`config.mk`:
```
export PLATFORM = ihp-sg13g2
export DESIGN_NAME = csel_adder_pipe_flat
export DESIGN_NICKNAME = d
export VERILOG_FILES = /design/src/rtl/csel_adder_pipe_if.sv /design/src/rtl/csel_adder_pipe.sv /design/src/flat_wrapper.sv
export SDC_FILE = /design/constraint.sdc
export NUM_CORES = 1
export LEC_CHECK = 0
export BUFFER_PORTS_ARGS = -buffer_cell sg13g2_buf_2
export CAP_MARGIN = 20
export CORE_MARGIN = 30
export CORE_UTILIZATION = 45
export CTS_CLUSTER_DIAMETER = 100
export CTS_CLUSTER_SIZE = 4
export DETAILED_ROUTE_END_ITERATION = 10
export PLACE_DENSITY_LB_ADDON = 0.2
export SLEW_MARGIN = 30
export SYNTH_ARGS = -nofsm -noshare
export SYNTH_HDL_FRONTEND = slang
export SYNTH_SLANG_ARGS = --single-unit
```
`constraint.sdc`:
```
create_clock -name clk -period 4.22 [get_ports clk]
set_input_delay 0.844 -clock clk [delete_from_list [all_inputs] [get_ports clk]]
set_output_delay 0.844 -clock clk [all_outputs]
set_load 0.01 [all_outputs]
```
`src/rtl/csel_adder_pipe_if.sv`:
```
`default_nettype none
// ============================================================================
// Module   : csel_adder_pipe_if
// Brief    : Stream bundle for the pipelined carry-select adder.
// Revision : 1.0
// ============================================================================
interface csel_adder_pipe_if #(
    parameter int WIDTH = 16,
    parameter int FIW   = 2
);
    logic             in_valid;
    logic             in_ready;
    logic [WIDTH-1:0] a;
    logic [WIDTH-1:0] b;
    logic             cin;
    logic             fi_en;
    logic [FIW-1:0]   fi_blk;
    logic             out_valid;
    logic             out_ready;
    logic [WIDTH-1:0] sum;
    logic             cout;
    logic             err;
    logic [15:0]      err_cnt;

    modport master (
        output in_valid, a, b, cin, fi_en, fi_blk, out_ready,
        input  in_ready, out_valid, sum, cout, err, err_cnt
    );

    modport slave (
        input  in_valid, a, b, cin, fi_en, fi_blk, out_ready,
        output in_ready, out_valid, sum, cout, err, err_cnt
    );
endinterface
`default_nettype wire

```
`src/rtl/csel_adder_pipe.sv`:
```
`default_nettype none
// ============================================================================
// Module   : csel_adder_pipe
// Brief    : Pipelined carry-select adder, valid/ready stream, with reference
//            checker and per-block select fault injection.
// Revision : 1.0
// ============================================================================
module csel_adder_pipe #(
    parameter int WIDTH          = 16,
    parameter int BLK            = 4,
    parameter int BLKS_PER_STAGE = 2,
    parameter int CHECK_EN       = 1
) (
    input  wire logic           clk,
    input  wire logic           rst,
    csel_adder_pipe_if.slave    bus
);
    localparam int NB  = WIDTH / BLK;
    localparam int NS  = (NB + BLKS_PER_STAGE - 1) / BLKS_PER_STAGE;
    localparam int FIW = (NB > 1) ? $clog2(NB) : 1;

    // Resolves the blocks owned by stage s; returns {carry_out, sum}.
    function automatic logic [WIDTH:0] f_resolve(
        input int               s,
        input logic [WIDTH-1:0] a,
        input logic [WIDTH-1:0] b,
        input logic [WIDTH-1:0] sum_in,
        input logic             c_in,
        input logic             fe,
        input logic [FIW-1:0]   fb
    );
        logic [WIDTH-1:0] sm;
        logic             c;
        logic [BLK:0]     s0;
        logic [BLK:0]     s1;
        logic [BLK:0]     sel;
        logic             inv;
        sm = sum_in;
        c  = c_in;
        for (int j = 0; j < NB; j++) begin
            if (j / BLKS_PER_STAGE == s) begin
                s0  = {1'b0, a[j*BLK +: BLK]} + {1'b0, b[j*BLK +: BLK]};
                s1  = s0 + {{BLK{1'b0}}, 1'b1};
                inv = fe && (int'(fb) == j);
                sel = (c ^ inv) ? s1 : s0;
                sm[j*BLK +: BLK] = sel[BLK-1:0];
                c   = sel[BLK];
            end
        end
        return {c, sm};
    endfunction

    logic             r_vld [NS];
    logic [WIDTH-1:0] r_a   [NS];
    logic [WIDTH-1:0] r_b   [NS];
    logic [WIDTH-1:0] r_sum [NS];
    logic             r_c   [NS];
    logic             r_fe  [NS];
    logic [FIW-1:0]   r_fb  [NS];
    logic [WIDTH:0]   w_res [NS];
    logic             w_adv;

    assign w_adv         = bus.out_ready | ~r_vld[NS-1];
    assign bus.in_ready  = w_adv;
    assign bus.out_valid = r_vld[NS-1];
    assign bus.sum       = r_sum[NS-1];
    assign bus.cout      = r_c[NS-1];

    for (genvar s = 0; s < NS; s++) begin : g_stage
        if (s == 0) begin : g_first
            assign w_res[s] = f_resolve(0, bus.a, bus.b, '0, bus.cin,
                                        bus.fi_en, bus.fi_blk);
        end else begin : g_next
            assign w_res[s] = f_resolve(s, r_a[s-1], r_b[s-1], r_sum[s-1],
                                        r_c[s-1], r_fe[s-1], r_fb[s-1]);
        end
    end

    always_ff @(posedge clk) begin
        if (rst) begin
            for (int s = 0; s < NS; s++) begin
                r_vld[s] <= 1'b0;
                r_a[s]   <= '0;
                r_b[s]   <= '0;
                r_sum[s] <= '0;
                r_c[s]   <= 1'b0;
                r_fe[s]  <= 1'b0;
                r_fb[s]  <= '0;
            end
        end else if (w_adv) begin
            r_vld[0] <= bus.in_valid;
            r_a[0]   <= bus.a;
            r_b[0]   <= bus.b;
            r_sum[0] <= w_res[0][WIDTH-1:0];
            r_c[0]   <= w_res[0][WIDTH];
            r_fe[0]  <= bus.fi_en;
            r_fb[0]  <= bus.fi_blk;
            for (int s = 1; s < NS; s++) begin
                r_vld[s] <= r_vld[s-1];
                r_a[s]   <= r_a[s-1];
                r_b[s]   <= r_b[s-1];
                r_sum[s] <= w_res[s][WIDTH-1:0];
                r_c[s]   <= w_res[s][WIDTH];
                r_fe[s]  <= r_fe[s-1];
                r_fb[s]  <= r_fb[s-1];
            end
        end
    end

    if (CHECK_EN != 0) begin : g_chk
        logic [WIDTH:0] r_ref [NS];
        logic [15:0]    r_err_cnt;
        logic           w_err;

        assign w_err       = r_vld[NS-1] && ({r_c[NS-1], r_sum[NS-1]} != r_ref[NS-1]);
        assign bus.err     = w_err;
        assign bus.err_cnt = r_err_cnt;

        always_ff @(posedge clk) begin
            if (rst) begin
                for (int s = 0; s < NS; s++) begin
                    r_ref[s] <= '0;
                end
                r_err_cnt <= 16'd0;
            end else begin
                if (w_adv) begin
                    r_ref[0] <= {1'b0, bus.a} + {1'b0, bus.b} + {{WIDTH{1'b0}}, bus.cin};
                    for (int s = 1; s < NS; s++) begin
                        r_ref[s] <= r_ref[s-1];
                    end
                end
                // Counts delivered transactions only, so a held output is counted once.
                if (w_err && bus.out_ready && r_err_cnt != 16'hFFFF) begin
                    r_err_cnt <= r_err_cnt + 16'd1;
                end
            end
        end
    end else begin : g_nochk
        assign bus.err     = 1'b0;
        assign bus.err_cnt = 16'd0;
    end
endmodule
`default_nettype wire
```
`src/flat_wrapper.sv`:
```
// flat-port wrapper written by rule: the top's interface ports become plain ports
module csel_adder_pipe_flat 
#(
    parameter int WIDTH          = 16,
    parameter int BLK            = 4,
    parameter int BLKS_PER_STAGE = 2,
    parameter int CHECK_EN       = 1
)
  (clk, rst, bus_in_valid, bus_a, bus_b, bus_cin, bus_fi_en, bus_fi_blk, bus_out_ready, bus_in_ready, bus_out_valid, bus_sum, bus_cout, bus_err, bus_err_cnt);
  csel_adder_pipe_if #(.WIDTH(WIDTH)) bus_i ();
  input  wire logic clk;
  input  wire logic rst;
  input wire logic [$bits(bus_i.in_valid)-1:0] bus_in_valid;
  input wire logic [$bits(bus_i.a)-1:0] bus_a;
  input wire logic [$bits(bus_i.b)-1:0] bus_b;
  input wire logic [$bits(bus_i.cin)-1:0] bus_cin;
  input wire logic [$bits(bus_i.fi_en)-1:0] bus_fi_en;
  input wire logic [$bits(bus_i.fi_blk)-1:0] bus_fi_blk;
  input wire logic [$bits(bus_i.out_ready)-1:0] bus_out_ready;
  output wire logic [$bits(bus_i.in_ready)-1:0] bus_in_ready;
  output wire logic [$bits(bus_i.out_valid)-1:0] bus_out_valid;
  output wire logic [$bits(bus_i.sum)-1:0] bus_sum;
  output wire logic [$bits(bus_i.cout)-1:0] bus_cout;
  output wire logic [$bits(bus_i.err)-1:0] bus_err;
  output wire logic [$bits(bus_i.err_cnt)-1:0] bus_err_cnt;
  assign bus_i.in_valid = bus_in_valid;
  assign bus_i.a = bus_a;
  assign bus_i.b = bus_b;
  assign bus_i.cin = bus_cin;
  assign bus_i.fi_en = bus_fi_en;
  assign bus_i.fi_blk = bus_fi_blk;
  assign bus_i.out_ready = bus_out_ready;
  assign bus_in_ready = bus_i.in_ready;
  assign bus_out_valid = bus_i.out_valid;
  assign bus_sum = bus_i.sum;
  assign bus_cout = bus_i.cout;
  assign bus_err = bus_i.err;
  assign bus_err_cnt = bus_i.err_cnt;
  csel_adder_pipe #(.WIDTH(WIDTH), .BLK(BLK), .BLKS_PER_STAGE(BLKS_PER_STAGE), .CHECK_EN(CHECK_EN)) u_core (.clk(clk), .rst(rst), .bus(bus_i));
endmodule
```
**Word-level counts from Yosys, hierarchy flattened**

Memory sizes are Yosys's and may differ from the RTL's.
Index checks and enable logic that the tools add are counted.

- Register bits: 16
- Memory bits (writable): 140
- Bits of input ports: 40
- Output and inout bits: 36
- Word-level logic and storage cells: 80
- Memories: 8

- Add/subtract/negate cells: 11
- Eq/ne operators: 5
- Muxes and demuxes: 25
- Bitwise logic cells: 22
- Reduce and logical (&&, ||, !) cells: 8

Memories:

| memory | depth | bits a word | rd ports | clocked after Yosys merged registers in | wr ports | line | source |
|---|---|---|---|---|---|---|---|
| u_core.g_chk.r_ref | 2 | 17 | 2 | 0 | 2 | csel_adder_pipe.sv:111 | `logic [WIDTH:0] r_ref [NS];` |
| u_core.r_a | 2 | 16 | 1 | 0 | 2 | csel_adder_pipe.sv:54 | `logic [WIDTH-1:0] r_a [NS];` |
| u_core.r_b | 2 | 16 | 1 | 0 | 2 | csel_adder_pipe.sv:55 | `logic [WIDTH-1:0] r_b [NS];` |
| u_core.r_sum | 2 | 16 | 2 | 0 | 2 | csel_adder_pipe.sv:56 | `logic [WIDTH-1:0] r_sum [NS];` |
| u_core.r_fb | 2 | 2 | 1 | 0 | 2 | csel_adder_pipe.sv:59 | `logic [FIW-1:0] r_fb [NS];` |
| u_core.r_c | 2 | 1 | 2 | 0 | 2 | csel_adder_pipe.sv:57 | `logic r_c [NS];` |
| +2 memories | - | - | - | - | - | - |  |

Operator list:

| kind | number |
|---|---|
| 16-bit 2-to-1 mux | 6 |
| 17-bit 2-to-1 mux | 2 |
| 4-bit by 4-bit adder with 5-bit output | 4 |
| 5-bit by 1-bit adder with 5-bit output, second input constant | 4 |
| 5-bit 2-to-1 mux | 4 |
| 16-bit by 16-bit adder with 17-bit output | 1 |
| 17-bit by 1-bit adder with 17-bit output | 1 |
| 17-bit inequality test | 1 |
| 1-bit bitwise OR | 17 |
| 16-bit by 1-bit adder with 16-bit output, second input constant | 1 |
| 16-bit inequality test, second input constant | 1 |
| 1-bit 2-to-1 mux | 11 |
| 1-bit logical AND | 7 |
| 2-bit equality test, second input constant | 2 |
| 2-bit 2-to-1 mux | 2 |
| 1-bit bitwise XOR | 4 |
| 2-bit by 1-bit equality test with 1-bit output, second input constant | 1 |
| 2-bit logical NOT | 1 |
| 1-bit inverter | 1 |

**Logic depth before layout (Yosys ltp)**

Gate-level depths: netlist (run 1).
An unclocked memory read counts as a cell.

- Word-level depth: 8
- Gate-level depth with buffers: 11
- Gate-level depth less buffers: 9

**Worst setup path before layout (run 1)**

OpenSTA, ideal clock, no wires.

- Kind: input to output
- Start point: input bus_out_ready
- End point: output bus_in_ready
- Arrival time: 1.336 ns
- Required time: 3.376 ns
- Setup slack: 2.040 ns
- Cell stages on the path: 5
- Buffers on the path: 3
- Cell sequence: nor2_1 buf_1 inv_1 buf_1 buf_1

- Cells in the longest elaborated chain, start to end: 1

RTL lines:

| what | line | source |
|---|---|---|
| from (decl) | flat_wrapper.sv:19 | `input wire logic [$bits(bus_i.out_ready)-1:0] bus_out_ready;` |
| 1-bit bitwise OR | csel_adder_pipe.sv:63 | `assign w_adv = bus.out_ready \| ~r_vld[NS-1];` |
| to (decl) | flat_wrapper.sv:20 | `output wire logic [$bits(bus_i.in_ready)-1:0] bus_in_ready;` |

No other way between the ends.

**Final worst setup path (run 1)**

Ends and elaborated chain as after synthesis.

==> results of run 1 <==
## worst min-delay path: stages, from the launching register on
cell and delay [ns]:
dfrbpq_1 0.18, nand2_1 0.04, a21oi_1 0.05
## worst max path at each step
stage	from	endpoint	slack (ns)	depth (start not counted)
floorplan	bus_out_ready	bus_in_ready	2.04	5
global placement	bus_b[2]	u_core.g_chk.r_ref[0][15]$_SDFFCE_PN0P_	1.91	10
detailed placement	bus_b[2]	u_core.g_chk.r_ref[0][15]$_SDFFCE_PN0P_	1.86	10
CTS	bus_out_ready	bus_in_ready	1.89	4
global route	bus_out_ready	bus_in_ready	1.81	4
finish	bus_out_ready	bus_in_ready	1.89	4
## power groups by stage
| stage | Sequential (mW) | Clock, mW | Combinational [mW] |
|---|---|---|---|
| 6_report | 1.37 | 0.868 | 0.273 |
| 5_1_grt | 1.38 | 0.918 | 0.308 |
| 4_1_cts | 1.37 | 0.885 | 0.275 |
| 3_5_place_dp | 1.38 | 0 | 0.273 |
| 3_3_place_gp | 1.38 | 0 | 0.266 |
| 2_1_floorplan | 1.37 | 0 | 0.209 |
## per-stage QoR
step,hold WS [ns],area [µm²]
global route,0.271,12800
finish,0.297,12800
floorplan,0.266,11600
CTS,0.293,12800
detailed placement,0.284,11900
global placement,0.285,11900
## cell usage after synthesis, types with 2 or more instances
| library cell | instances | area [µm²] |
|---|---|---|
| a21o_1 | 8 | 102 |
| nor4_1 | 3 | 32.7 |
| or2_1 | 3 | 27.2 |
| xnor2_1 | 60 | 871 |
| buf_8 | 5 | 118 |
| a221oi_1 | 7 | 102 |
| nand3_1 | 25 | 227 |
| dfrbpq_1 | 97 | 4750 |
| inv_1 | 17 | 92.5 |
| buf_4 | 2 | 29.0 |
| a22oi_1 | 3 | 32.5 |
| a21oi_2 | 5 | 72.6 |
| buf_2 | 2 | 18.1 |
| a21oi_1 | 89 | 807 |
| nand4_1 | 9 | 98.0 |
| nor3_2 | 5 | 81.6 |
| o21ai_1 | 40 | 363 |
| nor2_1 | 80 | 581 |
| or3_1 | 5 | 63.5 |
| and4_1 | 2 | 29.0 |
| buf_1 | 59 | 428 |
| nand3b_1 | 5 | 63.5 |
| nand2_1 | 132 | 958 |
| nor2b_1 | 5 | 45.4 |
| xor2_1 | 25 | 363 |
| nor3_1 | 26 | 236 |
| nor2_2 | 2 | 21.8 |
| and2_1 | 12 | 109 |
| nand2b_1 | 7 | 63.5 |
## state kept, by name, indices dropped and copies added, names as in the netlist
register	flops
u_core.r_sum	24
u_core.g_chk.r_ref	34
u_core.r_fe	1
u_core.r_a	8
u_core.bus.err_cnt	16
u_core.r_c	2
u_core.r_vld	2
u_core.r_b	8
u_core.r_fb	2
## routing by layer
| metal | up-vias | GRT usage, % | wire (µm) |
|---|---|---|---|
| Metal2 | 2266 | 16.0 | 11700 |
| Metal1 | 2771 | - | - |
| Metal4 | 0 | 0 | 284 |
| Metal3 | 69 | 9.58 | 9150 |
| Metal5 | - | 0 | 0 |
## cell families after synthesis
family | after synthesis | share of synthesized area, %
compound gates | 153 | 13.7
flops | 97 | 43.7
buf+inv | 85 | 6.31
other cells | 1 | 0.0668
simple gates | 325 | 24.8
xor+xnor | 85 | 11.4
## layout make-up
class                   count  area (µm²)  area share (%)
multi-input cells         563        5420            42.5
repair buffers            114         963            7.55
flip-flops and latches     97        4750            37.2
tie cells                  97         704            5.51
clock buffers              17         749            5.87
clock inverters            15        81.6           0.640
inverters                  17        92.5           0.725
## layout by cell type, fill, tap and decap left out, types with 12 or more instances in the layout
cell      instances
a21oi_1          89
buf_16           16
inv_1            32
nand2_1         132
o21ai_1          40
buf_2            75
nand3_1          25
nor3_1           26
xor2_1           25
buf_1            39
dfrbpq_1         97
tiehi            97
nor2_1           80
and2_1           12
xnor2_1          60
==> out/results.tsv, run 1 <==
stage	metric	value	unit
timing	rsz0062_at_grt	false	
floorplanning	dieArea	46400	µm²
min_path	min_path_cells	2	
finish	fillers	1394	
synthesis	ys_seq_area_share	43.7	%
setup_path	slowest_stage	nor2_1	
clocking	tritoncts	built	
min_path	hp-start	u_core.g_chk.r_ref[0][0]$_SDFFCE_PN0P_	
power	power_frac_seq	54.6	%
clocking	cts_hold_buf	0	
job	max_cap_violations	0	
setup_path	r2r-end	u_core.r_sum[0][31]$_SDFFCE_PN0P_	
synthesis	synth_cells	746	
synthesis	synthFlopType	dfrbpq_1	
drt	drc	0	
placement	dp.cells	888	
setup_path	worstSetupPathType	primary input to output port	
synthesis	netlist_area	10900	µm²
floorplanning	num_io_pins	76	
grt	grtUsageTotal	6.22	%
timing	fin_ws	1.89	ns
finish	fin_util	53.1	%
finish	drive_gt1_share	11.6	%
timing	period_minus_slack	2.33	ns
power	switching_power	485	µW
min_path	holdPathEnd	u_core.g_chk.r_ref[0][0]$_SDFFCE_PN0P_	
min_path	hp-class	register to register	
status	violations	max-fanout violations	
floorplanning	start_util	45.2	%
clocking	cts_resized	0	
setup_path	r2r_start	u_core.r_fb[0][0]$_SDFFCE_PN0P_	
timing	relSlewSlack	85.5	%
floorplanning	die_y	215	µm
placement	place_congestion	0.547	
timing	tns	0	ns
grt	grt_first_pass_wirelength	33300	µm
setup_path	end_kind	output port	
setup_path	reg2reg_slack	2.54	ns
setup_path	cpLargestDelayFamily	buffers and inverters	
synthesis	yosysWarnings	1	
floorplanning	core	24000	µm²
status	status	complete, but fails checks	
setup_path	cp.arrival	1.49	ns
timing	fmax	0.428	GHz
power	swShare	19.3	%
grt	antenna_found_initial	0	
clocking	clock-root-buffer	buf_8	
power	power	2.51	mW
grt	grt_pass1_vias	5278	
setup_path	crit_required	3.38	ns
setup_path	path_cells	buf_2 -> nor2_1 -> inv_1 -> buf_2	
setup_path	cp.buffers_inverters	3	
timing	setup_viol	0	
synthesis	syn_area_per_cell	14.6	µm²
setup_path	crit_path_max_incr_delay	0.23	ns
setup_path	worstRegToRegCells	9	
synthesis	synth_cell_types	35	
clocking	cts-htree-levels	4	
floorplanning	num_rows	41	
placement	dp_slack	1.86	ns
power	intPower	2.03	mW
drt	drt_iter0_drc	242	
power	clkPwrFrac	34.5	%
synthesis	ys_ff_latch	97	
power	comb_power_share	10.9	%
grt	grt_overflow	0	
placement	dpl.hpwl	17300	µm
clocking	numCtsBuffers	17	
drt	first_pass_iters	4	
grt	grt_max_degree	17	
finish	nNetsFinal	947	
placement	numPortBuffers	75	
drt	vias	5106	
finish	antenna_cells	0	
timing	slew_viol_final	0	
floorplanning	nWellTaps	0	
drt	wire_per_inst	23.0	µm
clocking	clkSinkCount	97	
power	max-vdd-ir-drop	0.00766	V
timing	fin_crit_sh	55.3	%
finish	area_growth	17.5	%
timing	timing.clock.skew	0.0187	ns
clocking	clk_pin_slew_worst_paths	0.03	ns
clocking	clk_latency	0.31	ns
setup_path	cp_common_cell	buf_2	
power	p_per_area	197	nW/µm²
drt	viasPerCell	5.55	
finish	final_cells	920	
clocking	clockBufferDepth	2	
drt	drtAntennaViolNets	0	
power	leakage	762	nW
floorplanning	die_w	215	µm
clocking	cts_setup_buffers	0	
setup_path	cp_max_fo	8	
timing	drv_fanout	1	
timing	hold_viol	0	
drt	routed_wirelength	21200	µm
setup_path	cp-start-kind	primary input	
timing	worst-slew-pin-transition	0.363	ns
Note: power is estimated with default switching activity, not from simulation.
==> run 2: changes to the inputs <==
- clock period: 4.22 -> 1.9 ns (I/O delays scaled with it)
==> run 2 against run 1 <==
  * The flow still finishes with violations (max-fanout violations)
  * Total power grew 120%
  * Critical endpoint is now u_core.r_sum[0][31]$_SDFFCE_PN0P_
  * Sequential cell count stayed put
  * Routed wire length shrank 2.7%
  * Utilization up 0.14 points
  * Clock skew is 0.012 ns lower
  * Largest cell class unchanged
  * Final cell count is 0.43% higher
  * First-iteration DRC count fell by 0.83%
  * Combinational power increased by 120%
==> out/results.tsv, run 2 (same netlist as run 1, synthesis figures left out) <==
stage	metric	value	unit	change
status	status	complete, but fails checks		unchanged
status	violations	max-fanout violations		unchanged
grt	antenna_found_initial	0		unchanged
timing	rsz0062_at_grt	false		unchanged
drt	vias	5109		was 5106
clocking	clkSinkCount	97		unchanged
finish	regMostFlops	u_core.g_chk.r_ref		unchanged
clocking	clockBufferDepth	2		unchanged
grt	grtUsageTotal	5.94	%	was 6.22%
timing	tns	0	ns	unchanged
floorplanning	die_y	215	µm	unchanged
finish	final_common_cell	nand2_1		unchanged
timing	fin_crit_sh	86.9	%	
clocking	cts_resized	0		unchanged
timing	hold_viol	0		unchanged
timing	timing.clock.skew	0.00682	ns	was 0.0187 ns
timing	worst-slew-pin-transition	0.357	ns	was 0.363 ns
grt	grt_max_degree	17		unchanged
setup_path	path_depth	9		was 4
floorplanning	core	24000	µm²	unchanged
power	swShare	19.2	%	was 19.3%
power	p_per_area	436	nW/µm²	was 197 nW/µm²
setup_path	r2r_start	u_core.r_fb[0][0]$_SDFFCE_PN0P_		unchanged
setup_path	crit_end	u_core.r_sum[0][31]$_SDFFCE_PN0P_		was bus_in_ready
power	switching_power	1.07	mW	was 485 µW
drt	routed_wirelength	20600	µm	was 21200 µm
grt	grt_pass1_vias	5170		was 5278
drt	viasPerCell	5.53		was 5.55
floorplanning	start_util	45.2	%	unchanged
clocking	tritoncts	built		unchanged
drt	drc	0		unchanged
setup_path	slowest_stage	or4_1		was nor2_1
clocking	cts-htree-levels	4		unchanged
setup_path	cp.buffers_inverters	0		was 3
finish	drive_gt1_share	11.8	%	was 11.6%
power	comb_power_share	10.8	%	was 10.9%
timing	setup_viol	0		unchanged
setup_path	cpLargestDelayFamily	simple AND/OR/NAND/NOR gates		was buffers and inverters
job	max_cap_violations	0		unchanged
finish	area_growth	17.8	%	was 17.5%
placement	numPortBuffers	75		unchanged
setup_path	crit_path_max_incr_delay	0.31	ns	was 0.23 ns
setup_path	cp.arrival	1.83	ns	was 1.49 ns
finish	nNetsFinal	951		was 947
power	power	5.58	mW	was 2.51 mW
clocking	cts_setup_buffers	0		unchanged
clocking	clk_latency	0.30	ns	was 0.31 ns
power	clkPwrFrac	34.5	%	about the same
placement	place_congestion	0.545		was 0.547
setup_path	cp-start-kind	register		was primary input
clocking	clock-root-buffer	buf_8		unchanged
setup_path	reg2reg_slack	0.25	ns	was 2.54 ns
clocking	clk_pin_slew_worst_paths	0.03	ns	about the same
setup_path	cp-startpoint	u_core.r_fb[0][0]$_SDFFCE_PN0P_		was bus_out_ready
finish	multi_input_area	5420	µm²	unchanged
power	intPower	4.50	mW	was 2.03 mW
floorplanning	nWellTaps	0		unchanged
drt	first_pass_iters	4		unchanged
clocking	numCtsBuffers	17		unchanged
timing	fmax	0.605	GHz	
min_path	hp-class	primary input to register		was register to register
setup_path	end_kind	register		was output port
drt	drtAntennaViolNets	0		unchanged
floorplanning	num_rows	41		unchanged
floorplanning	die_w	215	µm	unchanged
clocking	cts_hold_buf	0		unchanged
finish	antenna_cells	0		unchanged
power	max-vdd-ir-drop	0.0245	V	was 0.00766 V
drt	drt_iter0_drc	240		was 242
timing	slew_viol_final	0		unchanged
timing	relSlewSlack	85.8	%	was 85.5%
placement	dpl.hpwl	16600	µm	was 17300 µm
grt	grt_overflow	0		unchanged
setup_path	crit_required	2.08	ns	was 3.38 ns
drt	wire_per_inst	22.3	µm	was 23.0 µm
finish	seq_area	4750	µm²	unchanged
finish	largest_register_ffs	34		unchanged
floorplanning	dieArea	46400	µm²	unchanged
power	power_frac_seq	54.7	%	was 54.6%
power	leakage	764	nW	was 762 nW
setup_path	cp_max_fo	7		was 8
grt	grt_first_pass_wirelength	31700	µm	was 33300 µm
finish	final_cell_mix	nand2_1 (132), dfrbpq_1 (97), tiehi (97)		unchanged
setup_path	worstSetupPathType	register to register		was primary input to output port
floorplanning	num_io_pins	76		unchanged
finish	fillers	1369		was 1394
setup_path	worstRegToRegCells	9		unchanged
setup_path	r2r-end	u_core.r_sum[0][31]$_SDFFCE_PN0P_		unchanged
timing	drv_fanout	1		unchanged
timing	period_minus_slack	1.65	ns	
setup_path	path_cells	nand3b_1 -> o21ai_1 -> a21o_1 -> a22oi_1 -> or4_1 -> nand3_1 -> nand4_1 -> xnor2_1 -> a21oi_1		was buf_2 -> nor2_1 -> inv_1 -> buf_2
run 2: cell types whose count changed in the layout (fill, tap and decap cells not counted):
cell | before | now
buf_2 | 75 | 77
buf_1 | 39 | 41
run 2: cell type report:
type / instances / share of cell area, %
tie cells: 97 / 5.50
repair buffers: 118 / 7.78
clock inverters: 15 / 0.638
flip-flops and latches: 97 / 37.1
inverters: 17 / 0.723
multi-input cells: 563 / 42.4
clock buffers: 17 / 5.85
run 2: worst min path at each step:
stage / start / endpoint / slack [ns] / cells past startpoint
final: rst / u_core.r_b[0][15]$_SDFFCE_PN0P_ / 0.25 / 2
after global routing: rst / u_core.r_a[0][14]$_SDFFCE_PN0P_ / 0.23 / 2
after CTS: rst / u_core.r_a[0][14]$_SDFFCE_PN0P_ / 0.22 / 2
after detailed placement: u_core.bus.err_cnt[7]$_SDFFE_PP0P_ / u_core.bus.err_cnt[7]$_SDFFE_PP0P_ / 0.29 / 2
after global placement: u_core.r_sum[0][6]$_SDFFCE_PN0P_ / u_core.r_sum[0][6]$_SDFFCE_PN0P_ / 0.29 / 2
after floorplan: u_core.r_sum[0][6]$_SDFFCE_PN0P_ / u_core.r_sum[0][6]$_SDFFCE_PN0P_ / 0.27 / 2
run 2: routing by layer:
metal | vias to the layer above | GRT usage (%) | routed length, µm | share of wire (%)
Metal1 | 2774 | - | - | -
Metal3 | 82 | 9.57 | 9310 | 45
Metal4 | 0 | 0.0576 | 343 | 1.7
Metal2 | 2253 | 14.7 | 10900 | 53
Metal5 | - | 0 | 0 | 0
run 2: worst reg2reg max path, stage delays in order, from the launching register on:
cell and delay [ns]:
dfrbpq_1 0.19, nand3b_1 0.19, o21ai_1 0.17, a21o_1 0.14, a22oi_1 0.07, or4_1 0.31, nand3_1 0.08, nand4_1 0.16
xnor2_1 0.14, a21oi_1 0.08
run 2: power by group through the flow:
stage	Clock [mW]	Combinational [mW]	Sequential, mW
floorplan	0	0.464	3.03
global placement	0	0.590	3.07
detailed placement	0	0.601	3.07
CTS	1.96	0.605	3.05
global route	2.03	0.680	3.06
finish	1.93	0.602	3.05
run 2: per-stage QoR:
step / hold slack, ns / utilization, % / std cells / worst slack (ns) / area [µm²]
6_report: 0.246 / 53.3 / 924 / 0.248 / 12800
3_5_place_dp: 0.285 / 49.8 / 892 / 0.0860 / 12000
5_1_grt: 0.233 / 53.3 / 924 / 0.108 / 12800
3_3_place_gp: 0.285 / 49.8 / 892 / 0.137 / 12000
2_1_floorplan: 0.266 / - / 842 / 0.322 / 11600
4_1_cts: 0.222 / 53.3 / 924 / 0.239 / 12800
==> run 3: changes to the inputs <==
- ABC_AREA: not set -> 1
==> run 3 against run 2 <==
  * The run still ends with max-fanout violations unresolved
  * Final cell count decreased by 2.2%
  * Combinational power decreased by 14%
  * Sequential share of layout area increased by 2.2 points
  * Non-clock buffer count fell by 1
  * Via count decreased by 11%
  * Routed wire length decreased by 11%
  * Utilization rose by 3.9 points
  * Count of clock-buffer cells in the layout unchanged
  * Critical path type unchanged
==> out/results.tsv, run 3 <==
stage	metric	value	unit	change
status	status	complete, but fails checks		unchanged
status	violations	max-fanout violations		unchanged
drt	wire_per_inst	20.3	µm	was 22.3 µm
power	p_per_area	450	nW/µm²	was 436 nW/µm²
setup_path	crit_required	2.07	ns	was 2.08 ns
grt	antenna_found_initial	0		unchanged
synthesis	synth_comb_area_leader	simple AND/OR/NAND/NOR gates		unchanged
clocking	clk_pin_slew_worst_paths	0.03	ns	about the same
floorplanning	num_io_pins	76		unchanged
setup_path	slowest_stage	dfrbpq_1		was or4_1
setup_path	crit_path_max_incr_delay	0.20	ns	was 0.31 ns
setup_path	path_cells	xor2_1 -> nand2_1 -> o21ai_1 -> nand2_2 -> o21ai_1 -> xor2_1 -> nand2_2 -> nand3_1 -> xor2_1 -> nand2_2 -> nor2b_2 -> nand2_2 -> nor2b_2 -> o21ai_1 -> o21ai_1		was nand3b_1 -> o21ai_1 -> a21o_1 -> a22oi_1 -> or4_1 -> nand3_1 -> nand4_1 -> xnor2_1 -> a21oi_1
timing	holdWs	0.259	ns	was 0.246 ns
grt	grt_max_degree	17		unchanged
drt	first_pass_iters	4		unchanged
timing	worst-slew-pin-transition	0.205	ns	was 0.357 ns
placement	place_congestion	0.507		was 0.545
drt	drt_iter0_drc	140		was 240
synthesis	syn_area_per_cell	14.1	µm²	was 14.6 µm²
synthesis	synth_most_common_cell	nand2_1		unchanged
grt	grtUsageTotal	5.80	%	was 5.94%
finish	regMostFlops	u_core.g_chk.r_ref		unchanged
clocking	clockBufferDepth	2		unchanged
timing	relSlewSlack	91.8	%	was 85.8%
synthesis	synthSimpleGateAreaFrac	23.3	%	was 24.8%
synthesis	yosysTopAreaCellShare	48.4	%	was 43.7%
clocking	numCtsBuffers	17		unchanged
synthesis	netlist_area	9810	µm²	was 10900 µm²
synthesis	synth_cell_types	32		was 35
power	power	5.44	mW	was 5.58 mW
job	max_cap_violations	0		unchanged
drt	viasPerCell	5.05		was 5.53
synthesis	synth_mux_area_share	0	%	unchanged
clocking	clk_latency	0.29	ns	was 0.30 ns
clocking	tritoncts	built		unchanged
synthesis	synthFlopType	dfrbpq_1		unchanged
clocking	cts-htree-levels	4		unchanged
setup_path	cpLargestDelayFamily	simple AND/OR/NAND/NOR gates		unchanged
setup_path	worstSetupPathType	register to register		unchanged
synthesis	ys_ff_latch	97		unchanged
placement	numPortBuffers	75		unchanged
clocking	clkSinkCount	97		unchanged
finish	antenna_cells	0		unchanged
drt	drtAntennaViolNets	0		unchanged
floorplanning	num_rows	38		was 41
floorplanning	dieArea	43100	µm²	was 46400 µm²
floorplanning	die_w	208	µm	was 215 µm
clocking	clock-root-buffer	buf_8		unchanged
floorplanning	nWellTaps	0		unchanged
floorplanning	start_util	46.3	%	was 45.2%
synthesis	yosysTopAreaCell	dfrbpq_1		unchanged
timing	fmax	0.590	GHz	was 0.605 GHz
drt	drc	0		unchanged
timing	hold_viol	0		unchanged
timing	period_minus_slack	1.70	ns	was 1.65 ns
timing	timing.clock.skew	0.00466	ns	was 0.00682 ns
setup_path	cp.buffers_inverters	0		unchanged
power	max-vdd-ir-drop	0.0199	V	was 0.0245 V
finish	final_common_cell	nand2_1		unchanged
timing	drv_fanout	1		unchanged
synthesis	ys_seq_area_share	48.4	%	was 43.7%
setup_path	cp-start-kind	register		unchanged
finish	final_cell_mix	nand2_1 (119), inv_1 (113), o21ai_1 (102)		was nand2_1 (132), dfrbpq_1 (97), tiehi (97)
drt	routed_wirelength	18400	µm	was 20600 µm
grt	grt_pass1_vias	4691		was 5170
placement	dpl.hpwl	15200	µm	was 16600 µm
setup_path	cp.arrival	1.86	ns	was 1.83 ns
timing	fin_crit_sh	89.2	%	was 86.9%
timing	setup_viol	0		unchanged
synthesis	synthXorXnorAreaFrac	6.51	%	was 11.4%
timing	slew_viol_final	0		unchanged
drt	vias	4565		was 5109
synthesis	synthTopCellsByCount	nand2_1 (119), o21ai_1 (102), inv_1 (99)		was nand2_1 (132), dfrbpq_1 (97), a21oi_1 (89)
min_path	hp-class	primary input to register		unchanged
power	leakage	622	nW	was 764 nW
finish	nNetsFinal	931		was 951
synthesis	synth_cells	694		was 746
floorplanning	die_y	208	µm	was 215 µm
setup_path	end_kind	register		unchanged
finish	largest_register_ffs	34		unchanged
finish	drive_gt1_share	15.8	%	was 11.8%
grt	grt_overflow	0		unchanged
synthesis	synth_compound_area_share	13.2	%	was 13.7%
floorplanning	core	21200	µm²	was 24000 µm²
synthesis	synth_area_leaders	dfrbpq_1 (48%), o21ai_1 (9.4%), nand2_1 (8.8%)		was dfrbpq_1 (44%), nand2_1 (8.8%), xnor2_1 (8.0%)
finish	area_growth	23.2	%	was 17.8%
grt	grt_first_pass_wirelength	28700	µm	was 31700 µm
setup_path	cp_max_fo	3		was 7
synthesis	yosysWarnings	1		unchanged
-- run 3: cell count changes after synthesis, moves of 14 or more --
cell | previous run | this run
inv_1 | 17 | 99
a21oi_1 | 89 | 25
o21ai_1 | 40 | 102
xnor2_1 | 60 | 23
buf_1 | 59 | 33
nand2_2 | 1 | 27
nor2_1 | 80 | 60
nor3_1 | 26 | 12
-- run 3: stage by stage --
step           util (%)   TNS (ns)  instances  area (µm²)  setup slack [ns]
3_3_place_gp       52.9          0        866       11200            0.0505
2_1_floorplan         -          0        790       10500             0.271
3_5_place_dp       52.9          0        866       11200           0.00535
4_1_cts            56.8          0        898       12000            0.0786
6_report           57.1          0        904       12100             0.205
5_1_grt            57.1  -0.000711        904       12100         -0.000711
-- run 3: final timing paths --
check / from / to / slack [ns] / cells after the start
worst max-delay path: u_core.r_a[0][9]$_SDFFCE_PN0P_ / u_core.r_c[0][1]$_SDFFCE_PN0P_ / 0.20 / 15
worst min-delay path: bus_in_valid / u_core.r_vld[0][0]$_SDFFCE_PN0P_ / 0.26 / 3
worst max register to register: u_core.r_a[0][9]$_SDFFCE_PN0P_ / u_core.r_c[0][1]$_SDFFCE_PN0P_ / 0.20 / 15
worst min register to register: u_core.g_chk.r_ref[0][15]$_SDFFCE_PN0P_ / u_core.g_chk.r_ref[0][32]$_SDFFCE_PN0P_ / 0.29 / 2
-- run 3: final cells by class --
type | instances | area, µm²
Fill cell | 1214 | 9080
Clock buffer | 17 | 749
Multi-Input combinational cell | 458 | 4230
Clock inverter | 15 | 81.6
Timing Repair Buffer | 117 | 992
Sequential cell | 97 | 4760
Inverter | 103 | 573
Tie cell | 97 | 704
-- run 3: power breakdown --
part / internal (mW) / switching [mW]
Sequential: 2.95 / 0.0562
Clock: 1.28 / 0.634
Combinational: 0.207 / 0.314
Total: 4.44 / 1.00
-- run 3: worst reg2reg max path, delay by kind of cell (launching register included) --
family / cells / stage delay, ns
XOR/XNOR: 3 / 0.51
flip-flops: 1 / 0.20
AO/OA/AOI/OAI: 4 / 0.26
AND/OR/NAND/NOR: 8 / 0.59
-- run 3: metal layers --
layer	vias up	wire, µm	global-route usage [%]
Metal1	2558	-	-
Metal2	1955	9870	14.2
Metal3	50	8210	9.47
Metal4	2	299	0
Metal5	-	15	0
-- run 3: timing repair --
action	CTS	global route
hold buffers	0	0
gates resized for setup	0	5
setup buffers	0	6
endpoints found under the setup margin	0	6
-- run 3: cell families after synthesis --
family,after synthesis
buf+inv,138
flops,97
xor+xnor,44
simple gates,276
other cells,1
compound gates,138
